### config.mk
export PLATFORM = ihp-sg13g2
export DESIGN_NAME = div_sequencer
export DESIGN_NICKNAME = d
export VERILOG_FILES = /design/src/rtl/div_sequencer.sv
export SDC_FILE = /design/constraint.sdc
export NUM_CORES = 1
export LEC_CHECK = 0
export BUFFER_PORTS_ARGS = -buffer_cell sg13g2_buf_2
export CORE_MARGIN = 30
export CORE_UTILIZATION = 45
export CTS_CLUSTER_SIZE = 6
export DETAILED_ROUTE_END_ITERATION = 12
export GPL_ROUTABILITY_DRIVEN = 0
export PLACE_DENSITY = 0.76
export SLEW_MARGIN = 20
export SYNTH_ARGS = -nofsm -noshare
export SYNTH_HDL_FRONTEND = slang
export SYNTH_SLANG_ARGS = --single-unit
### constraint.sdc
create_clock -name clock -period 4 [get_ports clock]
set_input_delay 0 -clock clock [delete_from_list [all_inputs] [get_ports clock]]
set_output_delay 0 -clock clock [all_outputs]
set_load 0.01 [all_outputs]
### src/rtl/div_sequencer.sv
// Purpose: issue/response sequencer for the shared multi-cycle 64-bit divider (DIV/REM and W forms); optional DIV_SEQ_FASTPATH_EN fast path.
// Latency: accept at T, div_start at T+1, divider complete at C, rsp_valid at C+1 (fast path: rsp_valid at T+1).
// Backpressure: one op in flight; req_ready only in IDLE or in DONE with rsp_ready; the result is held until rsp_ready.
module div_sequencer #(
  parameter int XLEN       = 64,
  parameter int MAX_CYCLES = 80
) (
  input  logic            clock,
  input  logic            reset,
  input  logic            flush,
  input  logic            req_valid,
  output logic            req_ready,
  input  logic            req_w,
  input  logic            req_div,
  input  logic            req_signed,
  input  logic [XLEN-1:0] req_dividend,
  input  logic [XLEN-1:0] req_divisor,
  output logic            div_start,
  output logic            div_w,
  output logic            div_div,
  output logic            div_signed,
  output logic [XLEN-1:0] div_dividend,
  output logic [XLEN-1:0] div_divisor,
  input  logic            div_complete,
  input  logic [XLEN-1:0] div_quotient,
  input  logic [XLEN-1:0] div_remainder,
  output logic            rsp_valid,
  input  logic            rsp_ready,
  output logic [XLEN-1:0] rsp_data,
  output logic            timeout
);

  typedef enum logic [1:0] {IDLE, BUSY, DONE, DRAIN} state_t;

  // Control bits that travel with the latched operands.
  typedef struct packed {
    logic w;
    logic div;
    logic sgn;
  } op_ctl_t;

  localparam logic        WD_EN   = (MAX_CYCLES != 0);
  localparam logic [31:0] CNT_MAX = 32'(MAX_CYCLES);

  state_t          state_q;
  state_t          state_d;
  op_ctl_t         ctl_q;
  logic [31:0]     cnt_q;
  logic            accept;
  logic            wd_expire;
  logic            fast_hit;
  logic [XLEN-1:0] fast_data;
  logic [XLEN-1:0] div_sel;
  logic [XLEN-1:0] div_result;
  logic            rsp_load;
  logic [XLEN-1:0] rsp_next;
  logic            set_timeout;

  // Handshake and watchdog expiry; the watchdog only fires when the divider has not completed this cycle.
  always_comb begin
    req_ready = !reset && !flush &&
                ((state_q == IDLE) || ((state_q == DONE) && rsp_ready));
    accept    = req_valid && req_ready;
    wd_expire = WD_EN && (cnt_q == CNT_MAX) && !div_complete;
  end

  // Pick quotient or remainder and sign-extend from bit 31 for W forms.
  always_comb begin
    div_sel    = ctl_q.div ? div_quotient : div_remainder;
    div_result = ctl_q.w ? {{(XLEN-32){div_sel[31]}}, div_sel[31:0]} : div_sel;
  end

`ifdef DIV_SEQ_FASTPATH_EN
  logic            fp_zero;
  logic            fp_ovf;
  logic [XLEN-1:0] fp_dvd_ext;

  // Divide-by-zero and signed overflow are answered without the divider.
  always_comb begin
    fp_zero    = req_w ? (req_divisor[31:0] == 32'd0) : (req_divisor == '0);
    fp_ovf     = req_signed &&
                 (req_w ? ((req_dividend[31:0] == 32'h8000_0000) && (req_divisor[31:0] == 32'hFFFF_FFFF))
                        : ((req_dividend == {1'b1, {(XLEN-1){1'b0}}}) && (req_divisor == '1)));
    fp_dvd_ext = req_w ? {{(XLEN-32){req_dividend[31]}}, req_dividend[31:0]} : req_dividend;
    fast_hit   = fp_zero || fp_ovf;
    fast_data  = '0;
    if (fp_zero) begin
      fast_data = req_div ? '1 : fp_dvd_ext;
    end else if (fp_ovf) begin
      fast_data = req_div ? fp_dvd_ext : '0;
    end
  end
`else
  assign fast_hit  = 1'b0;
  assign fast_data = '0;
`endif

  // State register.
  always_ff @(posedge clock or posedge reset) begin
    if (reset) begin
      state_q <= IDLE;
    end else begin
      state_q <= state_d;
    end
  end

  // Next-state logic plus the result-load and timeout-set strobes.
  always_comb begin
    state_d     = state_q;
    rsp_load    = 1'b0;
    rsp_next    = rsp_data;
    set_timeout = 1'b0;
    case (state_q)
      IDLE, DONE: begin
        if (accept) begin
          if (fast_hit) begin
            state_d  = DONE;
            rsp_load = 1'b1;
            rsp_next = fast_data;
          end else begin
            state_d = BUSY;
          end
        end else if ((state_q == DONE) && (flush || rsp_ready)) begin
          state_d = IDLE;
        end
      end
      BUSY: begin
        if (div_complete) begin
          if (flush) begin
            state_d = IDLE;
          end else begin
            state_d  = DONE;
            rsp_load = 1'b1;
            rsp_next = div_result;
          end
        end else if (wd_expire) begin
          // A hung divider cannot be drained, so a coincident flush simply drops to IDLE.
          set_timeout = 1'b1;
          if (flush) begin
            state_d = IDLE;
          end else begin
            state_d  = DONE;
            rsp_load = 1'b1;
            rsp_next = '1;
          end
        end else if (flush) begin
          state_d = DRAIN;
        end
      end
      DRAIN: begin
        if (div_complete) begin
          state_d = IDLE;
        end else if (wd_expire) begin
          set_timeout = 1'b1;
          state_d     = IDLE;
        end
      end
      default: state_d = IDLE;
    endcase
  end

  // Operand/control latch and the one-cycle divider start pulse.
  always_ff @(posedge clock or posedge reset) begin
    if (reset) begin
      ctl_q        <= '0;
      div_dividend <= '0;
      div_divisor  <= '0;
      div_start    <= 1'b0;
    end else begin
      div_start <= accept && !fast_hit;
      if (accept) begin
        ctl_q.w      <= req_w;
        ctl_q.div    <= req_div;
        ctl_q.sgn    <= req_signed;
        div_dividend <= req_dividend;
        div_divisor  <= req_divisor;
      end
    end
  end

  // Result register; keeps its last value while no response is pending.
  always_ff @(posedge clock or posedge reset) begin
    if (reset) begin
      rsp_data <= '0;
    end else if (rsp_load) begin
      rsp_data <= rsp_next;
    end
  end

  // Watchdog counter reads zero in the div_start cycle and advances while the divider is running.
  always_ff @(posedge clock or posedge reset) begin
    if (reset) begin
      cnt_q <= '0;
    end else if (accept) begin
      cnt_q <= '0;
    end else if ((state_q == BUSY) || (state_q == DRAIN)) begin
      cnt_q <= cnt_q + 32'd1;
    end
  end

  // Sticky timeout flag, cleared only by reset.
  always_ff @(posedge clock or posedge reset) begin
    if (reset) begin
      timeout <= 1'b0;
    end else if (set_timeout) begin
      timeout <= 1'b1;
    end
  end

  assign rsp_valid  = (state_q == DONE);
  assign div_w      = ctl_q.w;
  assign div_div    = ctl_q.div;
  assign div_signed = ctl_q.sgn;

endmodule

Word level (Yosys, flattened, before mapping):

Cells that the tools add are included.

* register bits after elaboration: 231
* bits of input ports: 265
* output and inout bits: 199
* word-level logic and storage cells: 63

* add/sub/neg operators: 1
* equality and inequality tests: 9
* muxes and demuxes: 24
* reductions and logical operators: 19

Operators by type and width (count)
* $mux W64: 6
* $mux W32: 2
* $add A32 B1 Y32 const B: 1
* $eq A32 B7 Y1 const B: 1
* $mux W2: 8
* $mux W1: 7
* $logic_and A1 B1 Y1: 6
* $ne A3 B3 Y1 const B: 2
* $pmux W2 S3: 1
* $reduce_and A5 Y1: 1
* $eq A2 B2 Y1 const B: 2
* $ne A2 B2 Y1 const B: 2
* $ne A4 B4 Y1 const B: 1
* $reduce_bool A2 Y1: 2
* $reduce_or A2 Y1: 2
* $logic_not A1 Y1: 3
* $logic_or A1 B1 Y1: 3
* $reduce_and A3 Y1: 1
* $eq A2 B1 Y1 const B: 1
* $logic_not A2 Y1: 1

Longest topological paths before layout:

Gate-level depths: netlist of run 1.

* depth in word-level cells: 7
* mapped depth: 8
* mapped depth without buffers: 5

Worst setup path before layout of run 1:

OpenSTA, ideal clock, no wires.

* path type: register to register
* start: reg cnt_q[1]
* end: reg cnt_q[29]
* setup time: 0.122 ns
* data arrival time: 1.325 ns
* path slack: 2.553 ns
* cell stages (with the launch flop): 8
* path buffers: 2
* clock period less this slack: 1.447 ns
* path through: dfrbpq_1 > buf_8 > nand4_1 > nor4_2 > and4_1 > buf_8 > and3_1 > mux2_1

* cells in the longest elaborated chain, start to end: 3

RTL lines
* from (decl): line 48 `logic [31:0] cnt_q;`
* from (signal assigned): line 197 `cnt_q <= cnt_q + 32'd1;`
* $add A32 B1 Y32: line 197
* $mux W32: line 196 `end else if ((state_q == BUSY) || (state_q == DRAIN)) begin`
* $mux W32: line 194 `end else if (accept) begin`

Every way passes these cells. The select of a mux whose other input is x is not followed.
A chain may end at the register's enable or synchronous reset.

Worst setup path after layout of run 1:

* start: reg cnt_q[17]
* end: reg rsp_data[50]

* cells in the longest elaborated chain, start to end: 6
* elaborated cells on any way between the ends: 8
* classes of those cells: eq/ne (2); mux (3); reduce/logical (3)

RTL lines
* $eq A32 B7 Y1 (*): line 64 `wd_expire = WD_EN && (cnt_q == CNT_MAX) && !div_complete;`
* $logic_and A1 B1 Y1 (*): line 64
* $mux W1: line 136 `end else if (wd_expire) begin`
* $mux W1: line 128 `if (div_complete) begin`
* $mux W1
* $reduce_and A5 Y1 (no line) (*)
* to (signal assigned): line 186 `rsp_data <= rsp_next;`
* to (decl): line 29 `output logic [XLEN-1:0] rsp_data,`

Every way passes the cells marked *; elsewhere a longest branch is shown, timed or not.

==> results of run 1 <==
-- path summary, 6_finish.rpt --
check                             startpoint          endpoint
max                                cnt_q[17]      rsp_data[50]
min                        div_remainder[31]      rsp_data[31]
max reg2reg                        cnt_q[17]      rsp_data[50]
min reg2reg                     rsp_data[19]      rsp_data[19]
max in group asynchronous              reset      rsp_data[46]
min in group asynchronous              reset  div_dividend[61]
-- Yosys cell counts, drive strengths merged (9+ instances only) --
cell type  instances  share of area [%]
inv               69                2.0
nand2b            34                1.7
nand4             13               0.77
and2               9               0.44
mux2             168                 17
buf               66                3.2
dfrbpq           231                 61
nor2              32                1.3
nand2             23               0.91
a22oi             64                3.8
nor4               9               0.59
o21ai             76                3.7
xor2              11               0.87
-- state kept, by name, indices dropped and copies added, names as in the netlist --
register,count
div_start,1
div_dividend,64
timeout,1
div_divisor,64
div_div,1
div_w,1
rsp_data,64
div_signed,1
state_q,2
cnt_q,32
-- critical path: stages (launching register included) --
cell      delay [ps]
dfrbpq_1         200
nor4_1           190
nand3_1          200
nor4_1           310
o21ai_1          370
buf_1            210
buf_1            160
buf_1            160
buf_1            170
a22oi_1          140
-- per-layer routing --
metal   vias up  GRT usage [%]  part of all wire (%)
Metal1     4658              -                     -
Metal2     5040          30.39                    52
Metal3      447          17.87                    43
Metal4       12         0.6050                   4.8
Metal5        -        0.05486                  0.27
-- repair_timing --
action / in CTS / in global routing
resized for setup: 0 / 0
hold buffers: 195 / 0
endpoints found under the hold margin: 165 / 0
-- power by group through the flow --
stage	registers, mW	clock network [mW]	logic (mW)
after floorplan	4.31	0	0.631
after global placement	4.21	0	1.57
after detailed placement	4.22	0	1.60
after CTS	4.22	2.38	1.79
after global routing	4.30	2.51	1.98
final	4.26	2.42	1.87
-- stage by stage --
stage / total power, mW / setup slack [ps] / instance area, um2 / instances / util (%)
4_1_cts: 8.382 / 1802 / 28080 / 1602 / 69.37
2_1_floorplan: 4.946 / 1812 / 18440 / 850 / -
3_5_place_dp: 5.824 / 1812 / 22850 / 1357 / 56.44
6_report: 8.538 / 1728 / 28080 / 1602 / 69.37
5_1_grt: 8.782 / 1586 / 28080 / 1602 / 69.37
3_3_place_gp: 5.782 / 1890 / 22850 / 1357 / 56.44
-- area by class of cell --
class | instances | share of cell area (%)
flip-flops and latches | 231 | 40.30
multi-input cells | 484 | 21.92
repair buffers | 768 | 29.14
inverters | 69 | 1.344
clock buffers | 50 | 7.301
-- cell families (layout without fill, tap and decap cells) --
group | count (synthesis) | count (layout) | share of synthesized area, %
XOR/XNOR | 18 | 18 | 1.417
AND/OR/NAND/NOR | 151 | 151 | 7.490
buffers and inverters | 135 | 887 | 5.227
flip-flops | 231 | 231 | 61.39
multiplexers | 168 | 168 | 16.54
AO/OA/AOI/OAI | 147 | 147 | 7.940
==> out/metrics.cfg, run 1 <==
[power_and_ir_drop]
switchingPower_mw = 2.000
peakVddDrop_mv = 5.077
power.share.sequential_pct = 49.8
power.density_nw_per_um2 = 304.0
p_int_mw = 6.536
p_comb_share_pct = 21.9
clkPwrFrac_pct = 28.3
switching_share_pct = 23.43
cellLeakagePower_nw = 1100

[timing]
fin_skew_ps = 8.830
worst_pin_slew_ps = 511.7
rsz0062_at_grt = no
relSlewSlack_pct = 79.59
period_share_pct = 56.80
min_period_ps = 2272
setup_violations = 0
fin_hold_ws_ps = 25.69
drv_fanout = 0
final.setup.tns_ps = 0
fmax_mhz = 440.2
drv_slew = 0
hold_violations = 0

[drt]
first_pass_iters = 5
drc = 0
vias_per_cell = 6.340
wl_metal2_um = 34160
antenna_left = 0
drt-total-wl_um = 65240
vias = 10157
metal3_length_um = 27790
metal4_length_um = 3116
drtIter0Drc = 787
wl_per_cell_um = 40.72

[grt]
first_global_vias = 10075
antenna_found_initial = 0
grt_usage_pct = 11.89
grt_overflow_total = 0
grt_pass1_wl_um = 90190
grt_max_degree = 9

[run]
drv_cap = 0

[layout]
final_common_cell = buf_2
drive_gt1_share_pct = 32.15
antenna_cells = 0
multi_input_area_um2 = 6156
syn_to_final_growth_pct = 52.33
regArea_um2 = 11320
num-fill-cells = 1534
most-common-layout-cells = buf_2 (463), dfrbpq_1 (231), dlygate4sd3_1 (195), mux2_1 (168), buf_1 (110)
final_nets = 1867

[floorplan]
ios = 464
num_rows = 53
coreArea_um2 = 40480
die_y_um = 262.4
start_util_pct = 45.54
well_tap_count = 0
die-area_um2 = 68860
die_w_um = 262.4

[clocking]
root_buffer = buf_8
worstSkewPairLatency_ps = 310
htreeDepth = 3
cts_buffer_depth = 3
cts_tree = built
post-cts-setup-buffers = 0
cts_buffers = 48
clk_pin_slew_ps = 20
cts_sinks = 231

[yosys]
ys_ff_latch = 231
synth-main-ff-cell = dfrbpq_1
syn_area_um2 = 18440
syn_avg_cell_area_um2 = 21.69
synth_warnings = 1
syn-num-nets = 1115
synth.distinct_cells = 29
ys_seq_area_share_pct = 61.39
synthCells = 850

[setup_path]
critPathKind = reg2reg
worstPathArrival_ps = 2430
ff2ff_path_depth = 9
cp_max_fo = 8
regToRegSetupSlack_ps = 1730
end_kind = flip-flop
start_kind = flip-flop
critPathRequiredTime_ps = 4160

[placed_design]
portBuffers = 463
dpl.hpwl_um = 44470

[run_status]
status = finished, final reports clean

[worst_hold_path]
hold_path.class = in2reg
min_path_cells = 4

Note: power is estimated with default switching activity, not from simulation.
==> inputs of run 2 (changes only) <==
--- a/config.mk
+++ b/config.mk
@@ -5,6 +5,7 @@
 export SDC_FILE = /design/constraint.sdc
 export NUM_CORES = 1
 export LEC_CHECK = 0
+export ABC_AREA = 1
 export BUFFER_PORTS_ARGS = -buffer_cell sg13g2_buf_2
 export CORE_MARGIN = 30
 export CORE_UTILIZATION = 45
==> constraint.sdc (replaced) <==
create_clock -name clock -period 2 [get_ports clock]
set_input_delay 0 -clock clock [delete_from_list [all_inputs] [get_ports clock]]
set_output_delay 0 -clock clock [all_outputs]
set_load 0.01 [all_outputs]
==> out/metrics.cfg, run 2 <==
[clocking]
cts_buffer_depth = 3  ; unchanged
cts_sinks = 231  ; unchanged
root_buffer = buf_8
cts_tree = built
cts_buffers = 48  ; unchanged
worstSkewPairLatency_ps = 300  ; about the same
htreeDepth = 3  ; unchanged
clk_pin_slew_ps = 20  ; about the same

[drt]
wl_per_cell_um = 40.03  ; -1.7%
drc = 0  ; unchanged
antenna_left = 0  ; unchanged
drtIter0Drc = 623  ; -21%
vias = 10148  ; -0.089%
first_pass_iters = 5  ; unchanged
vias_per_cell = 6.128  ; -3.3%
drt-total-wl_um = 66290  ; +1.6%

[setup_path]
crit_path_start = div_div
worst_path_max_delay_cell = dlygate4sd3_1
crit_top_cell = buf_1
critPathRequiredTime_ps = 2160  ; -2000 ps
critPathKind = reg2reg
timing.rr.end = rsp_data[12]
regToRegSetupSlack_ps = 120  ; -1610 ps
reg2reg_from = div_div
start_kind = flip-flop
worstPathArrival_ps = 2040  ; -390 ps
end_kind = flip-flop
crit_path_cell_trace = buf_1 -> buf_1 -> buf_2 -> buf_1 -> buf_1 -> nor2b_1 -> a21oi_1 -> dlygate4sd3_1 -> a22oi_1
ff2ff_path_depth = 9  ; unchanged
worst_path_largest_cell_delay_ps = 390  ; +20 ps
cp_max_fo = 8  ; unchanged

[grt]
grt_overflow_total = 0  ; unchanged
antenna_found_initial = 0  ; unchanged
first_global_vias = 10389  ; +3.1%
grt_max_degree = 9  ; unchanged
grt_pass1_wl_um = 90810  ; +0.68%
grt_usage_pct = 11.88  ; about the same

[layout]
most-common-layout-cells = buf_2 (482), dfrbpq_1 (231), dlygate4sd3_1 (185), mux2_1 (161), buf_1 (100)
final_common_cell = buf_2
num-fill-cells = 1577  ; +2.8%
final_util_pct = 69.07  ; -0.30 points
antenna_cells = 0  ; unchanged
stdcell_area_um2 = 28230  ; +0.52%
fin_cells = 1656  ; +3.4%
reg_top3 = div_dividend: 64 flops, div_divisor: 64 flops, rsp_data: 64 flops
drive_gt1_share_pct = 33.64  ; +1.5 points
syn_to_final_growth_pct = 50.33
final_nets = 1921  ; +2.9%

[yosys]
synth-compound-area-share_pct = 8.548  ; +0.61 points
synthXorXnorAreaFrac_pct = 0  ; -1.4 points
synth.distinct_cells = 28  ; -3.4%
synth_top_area_share_pct = 60.27  ; -1.1 points
synthCells = 888  ; +4.5%
ys_ff_latch = 231  ; unchanged
syn_avg_cell_area_um2 = 21.15  ; -2.5%
ys_seq_area_share_pct = 60.27  ; -1.1 points
syn-num-nets = 1153  ; +3.4%
yosys-top-cells-count = dfrbpq_1 (231), mux2_1 (161), nand2_1 (88), a21oi_1 (78), inv_1 (59)
yosys.area_share.simple_pct = 9.663  ; +2.2 points
ys_top_cells_by_area = dfrbpq_1 (60%), mux2_1 (16%), a21oi_1 (3.8%)
muxShareOfSynthArea_pct = 15.56  ; -0.98 points
synth_warnings = 1  ; unchanged
synth.most_common_cell = dfrbpq_1
syn_area_um2 = 18780  ; +1.9%
synth-main-ff-cell = dfrbpq_1
synth_comb_area_leader = multiplexers
yosysTopAreaCell = dfrbpq_1

[floorplan]
well_tap_count = 0  ; unchanged
die_y_um = 264.3  ; +0.71%
coreArea_um2 = 40870  ; +0.95%
start_util_pct = 45.94  ; +0.41 points
die-area_um2 = 69840  ; +1.4%
die_w_um = 264.3  ; +0.71%
num_rows = 53  ; unchanged
ios = 464  ; unchanged

[worst_hold_path]
hold_path.class = in2reg
min_from = div_remainder[10]
hold_path_end = rsp_data[10]
min_path_cells = 4  ; unchanged

[timing]
drv_slew = 0  ; unchanged
worst_pin_slew_ps = 504.5  ; -7.160 ps
min_period_ps = 1879  ; -393.3 ps
fin_hold_ws_ps = 33.65  ; +7.962 ps
drv_fanout = 0  ; unchanged
setup_violations = 0  ; unchanged
final.setup.tns_ps = 0  ; unchanged
hold_violations = 0  ; unchanged
rsz0062_at_grt = no
setup_ws_ps = 121.5  ; -1607 ps
fmax_mhz = 532.3  ; +21%
relSlewSlack_pct = 79.88  ; +0.29 points
period_share_pct = 93.93  ; +37 points
fin_skew_ps = 11.32  ; +2.494 ps

[power_and_ir_drop]
p_comb_share_pct = 26.7  ; +4.8 points
p_int_mw = 14.66  ; +120%
design_power_total_mw = 19.71  ; +130%
power.share.sequential_pct = 49.0  ; -0.8 points
clkPwrFrac_pct = 24.4  ; -3.9 points
peakVddDrop_mv = 9.308  ; +83%
switching_share_pct = 25.62  ; +2.2 points
power.density_nw_per_um2 = 698.1  ; +130%
cellLeakagePower_nw = 1109  ; +0.86%
switchingPower_mw = 5.049  ; +150%

[placed_design]
portBuffers = 463  ; unchanged
dpl.hpwl_um = 45200  ; +1.6%
post_dp_cell_area_um2 = 23160  ; +1.3%
place_ws_ps = 420.0  ; -1392 ps
dp.cells = 1421  ; +4.7%

[run]
drv_cap = 0  ; unchanged

[run_status]
status = finished, final reports clean

## run 2: cell type report
type	count	area [um2]	share of cell area (%)
flip-flops and latches	231	11320	40.09
multi-input cells	544	6341	22.46
inverters	60	333.9	1.183
clock buffers	50	2050	7.263
repair buffers	771	8187	29.00
## run 2: layer usage
metal	track usage [%]	routed length [um]	share of wire [%]
Metal5	0	57	0.086
Metal4	0.5583	2683	4.0
Metal3	21.17	33400	50
Metal2	26.26	30150	45
## run 2: critical path: cells and delay by family (launching register included)
kind            cells  cell delay, ps
simple gates        1              80
compound gates      2             160
buf+inv             6            1270
flops               1             230
## run 2: timing repair
action,4_1_cts,5_1_grt
setup buffers,0,0
endpoints found under the setup margin,0,1
resized for setup,0,1
hold buffers,184,1
endpoints found under the hold margin,163,1
## run 2: cells by family (layout without fill, tap and decap cells)
family / count (synthesis) / in the layout
compound gates: 166 / 166
flops: 231 / 231
simple gates: 217 / 217
buf+inv: 113 / 881
mux: 161 / 161
## run 2: power groups by stage
| stage | logic (mW) | clock network, mW | registers [mW] |
|---|---|---|---|
| finish | 5.26 | 4.80 | 9.65 |
| global route | 5.56 | 4.99 | 9.76 |
| CTS | 5.02 | 4.77 | 9.52 |
| detailed placement | 4.62 | 0 | 9.52 |
| global placement | 4.58 | 0 | 9.47 |
| floorplan | 1.87 | 0 | 9.77 |
## run 2: worst max path at each step
stage / end / slack [ps]
3_5_place_dp: div_dividend[14] / 420
4_1_cts: rsp_data[12] / 220
6_report: rsp_data[12] / 120
2_1_floorplan: cnt_q[0] / 780
3_3_place_gp: div_dividend[34] / 460
5_1_grt: rsp_data[12] / 60
==> inputs of run 3 (changes only) <==
--- a/config.mk
+++ b/config.mk
@@ -8,11 +8,11 @@
 export ABC_AREA = 1
 export BUFFER_PORTS_ARGS = -buffer_cell sg13g2_buf_2
 export CORE_MARGIN = 30
-export CORE_UTILIZATION = 45
+export CORE_UTILIZATION = 50
 export CTS_CLUSTER_SIZE = 6
 export DETAILED_ROUTE_END_ITERATION = 12
 export GPL_ROUTABILITY_DRIVEN = 0
-export PLACE_DENSITY = 0.76
+export PLACE_DENSITY = 0.8
 export SLEW_MARGIN = 20
 export SYNTH_ARGS = -nofsm -noshare
 export SYNTH_HDL_FRONTEND = slang
==> constraint.sdc (replaced) <==
create_clock -name clock -period 2.1 [get_ports clock]
set_input_delay 0.315 -clock clock [delete_from_list [all_inputs] [get_ports clock]]
set_output_delay 0.315 -clock clock [all_outputs]
set_load 0.01 [all_outputs]
==> out/metrics.cfg, run 3 (same netlist as run 2, synthesis figures left out) <==
[run_status]
status = finished, final reports clean

[clocking]
cts_sinks = 231  ; unchanged
cts_tree = built
worstSkewPairLatency_ps = 300  ; about the same
clk_pin_slew_ps = 20  ; about the same
cts_buffers = 48  ; unchanged
cts_hold_buf = 0  ; -100%
post-cts-setup-buffers = 0  ; unchanged
root_buffer = buf_8
post_cts_resized = 0  ; unchanged
htreeDepth = 3  ; unchanged
cts_buffer_depth = 3  ; unchanged

[drt]
wl_per_cell_um = 38.00  ; -5.1%
vias = 8811  ; -13%
drc = 0  ; unchanged
vias_per_cell = 5.982  ; -2.4%
first_pass_iters = 4  ; -1
drtIter0Drc = 453  ; -27%
antenna_left = 0  ; unchanged
drt-total-wl_um = 55980  ; -16%

[placed_design]
dpl.hpwl_um = 45660  ; +1.0%
dp.cells = 1423  ; +0.14%
portBuffers = 463  ; unchanged

[layout]
final_util_pct = 67.84  ; -1.2 points
final_nets = 1738  ; -9.5%
antenna_cells = 0  ; unchanged
syn_to_final_growth_pct = 34.73
final_common_cell = buf_2
drive_gt1_share_pct = 37.75  ; +4.1 points
num-fill-cells = 1632  ; +3.5%
fin_cells = 1473  ; -11%
most-common-layout-cells = buf_2 (475), dfrbpq_1 (231), mux2_1 (161), buf_1 (103), nand2_1 (88)
reg_top3 = div_dividend: 64 flops, div_divisor: 64 flops, rsp_data: 64 flops

[setup_path]
worstPathArrival_ps = 1770  ; -270 ps
crit_path_cell_trace = nor2_1 -> nand3_1 -> nor3_2 -> nor2b_2 -> o21ai_1 -> buf_4 -> buf_1 -> nand2_1 -> o21ai_1
cp_max_fo = 8  ; unchanged
worst_path_max_delay_cell = o21ai_1
critPathKind = reg2reg
crit_top_cell = o21ai_1
worst_path_largest_cell_delay_ps = 420  ; +30 ps
end_kind = flip-flop
critPathRequiredTime_ps = 2260  ; +100 ps
start_kind = flip-flop

[grt]
grtUsagemetal3_pct = 20.73  ; -0.44 points
grt_util_metal2_pct = 22.90  ; -3.4 points
antenna_found_initial = 0  ; unchanged
metal4_usage_pct = 0.03323  ; -0.53 points
grt_overflow_total = 0  ; unchanged
first_global_vias = 9264  ; -11%
grt_pass1_wl_um = 78060  ; -14%
grt_usage_pct = 10.89  ; -0.99 points
top_usage_layer = Metal2
grt_max_degree = 9  ; unchanged

[floorplan]
num_rows = 51  ; -3.8%
start_util_pct = 50.35  ; +4.4 points
well_tap_count = 0  ; unchanged
ios = 464  ; unchanged
die_w_um = 253.8  ; -4.0%
die_y_um = 253.8  ; -4.0%
coreArea_um2 = 37290  ; -8.8%
die-area_um2 = 64410  ; -7.8%

[timing]
setup_violations = 0  ; unchanged
period_share_pct = 76.36  ; -18 points
final.setup.tns_ps = 0  ; unchanged
relSlewSlack_pct = 79.23  ; -0.65 points
min_period_ps = 1604  ; -275.0 ps
drv_slew = 0  ; unchanged
fmax_mhz = 623.6  ; +17%
hold_violations = 0  ; unchanged
fin_skew_ps = 7.284  ; -4.041 ps
rsz0062_at_grt = no
worst_pin_slew_ps = 520.8  ; +16.28 ps
drv_fanout = 0  ; unchanged

[power_and_ir_drop]
cellLeakagePower_nw = 980.1  ; -12%
power.density_nw_per_um2 = 714.9  ; +2.4%
peakVddDrop_mv = 15.61  ; +68%

[worst_hold_path]
hold_path.class = in2reg

[run]
drv_cap = 0  ; unchanged

[run 3: power by group]
part	switching [mW]	internal, mW
Clock	1.40	3.10
Sequential	0.665	8.41
Combinational	2.37	2.14
[run 3: layout make-up]
class | count | area (um2) | area share (%)
flip-flops and latches | 231 | 11320 | 44.73
inverters | 60 | 333.9 | 1.320
repair buffers | 588 | 5256 | 20.78
multi-input cells | 544 | 6341 | 25.07
clock buffers | 50 | 2050 | 8.104
[run 3: routing by layer]
| layer | vias up | wire length (um) |
|---|---|---|
| Metal5 | - | 49 |
| Metal1 | 4406 | - |
| Metal2 | 4232 | 25110 |
| Metal3 | 171 | 29900 |
| Metal4 | 2 | 917 |
[run 3: path summary, 6_finish.rpt]
path	start	endpoint	slack (ps)	cells after the start
setup / recovery	cnt_q[22]	rsp_data[57]	500	9
hold reg to reg	rsp_data[33]	rsp_data[33]	290	2
setup reg to reg	cnt_q[22]	rsp_data[57]	500	9
hold / removal	req_valid	cnt_q[19]	180	2
max in group asynchronous	reset	div_dividend[24]	1100	5
min in group asynchronous	reset	state_q[0]	270	2
[run 3: per-stage QoR]
step	cell area [um2]	hold slack (ps)	power (mW)	worst slack [ps]
final	25300	176.3	18.09	496.4
after global routing	25300	155.7	18.71	283.1
after CTS	25300	161.6	18.09	425.8
after detailed placement	23250	281.9	13.49	298.9
after global placement	23250	276.7	13.38	303.5
after floorplan	18780	271.7	11.08	561.1
[run 3: critical path: cells and delay by family, from the launching register on]
family | cells | cell delay [ps]
AOI/OAI and AO/OA | 2 | 470
and+or+nand+nor | 5 | 340
buffers and inverters | 2 | 420
DFF | 1 | 230
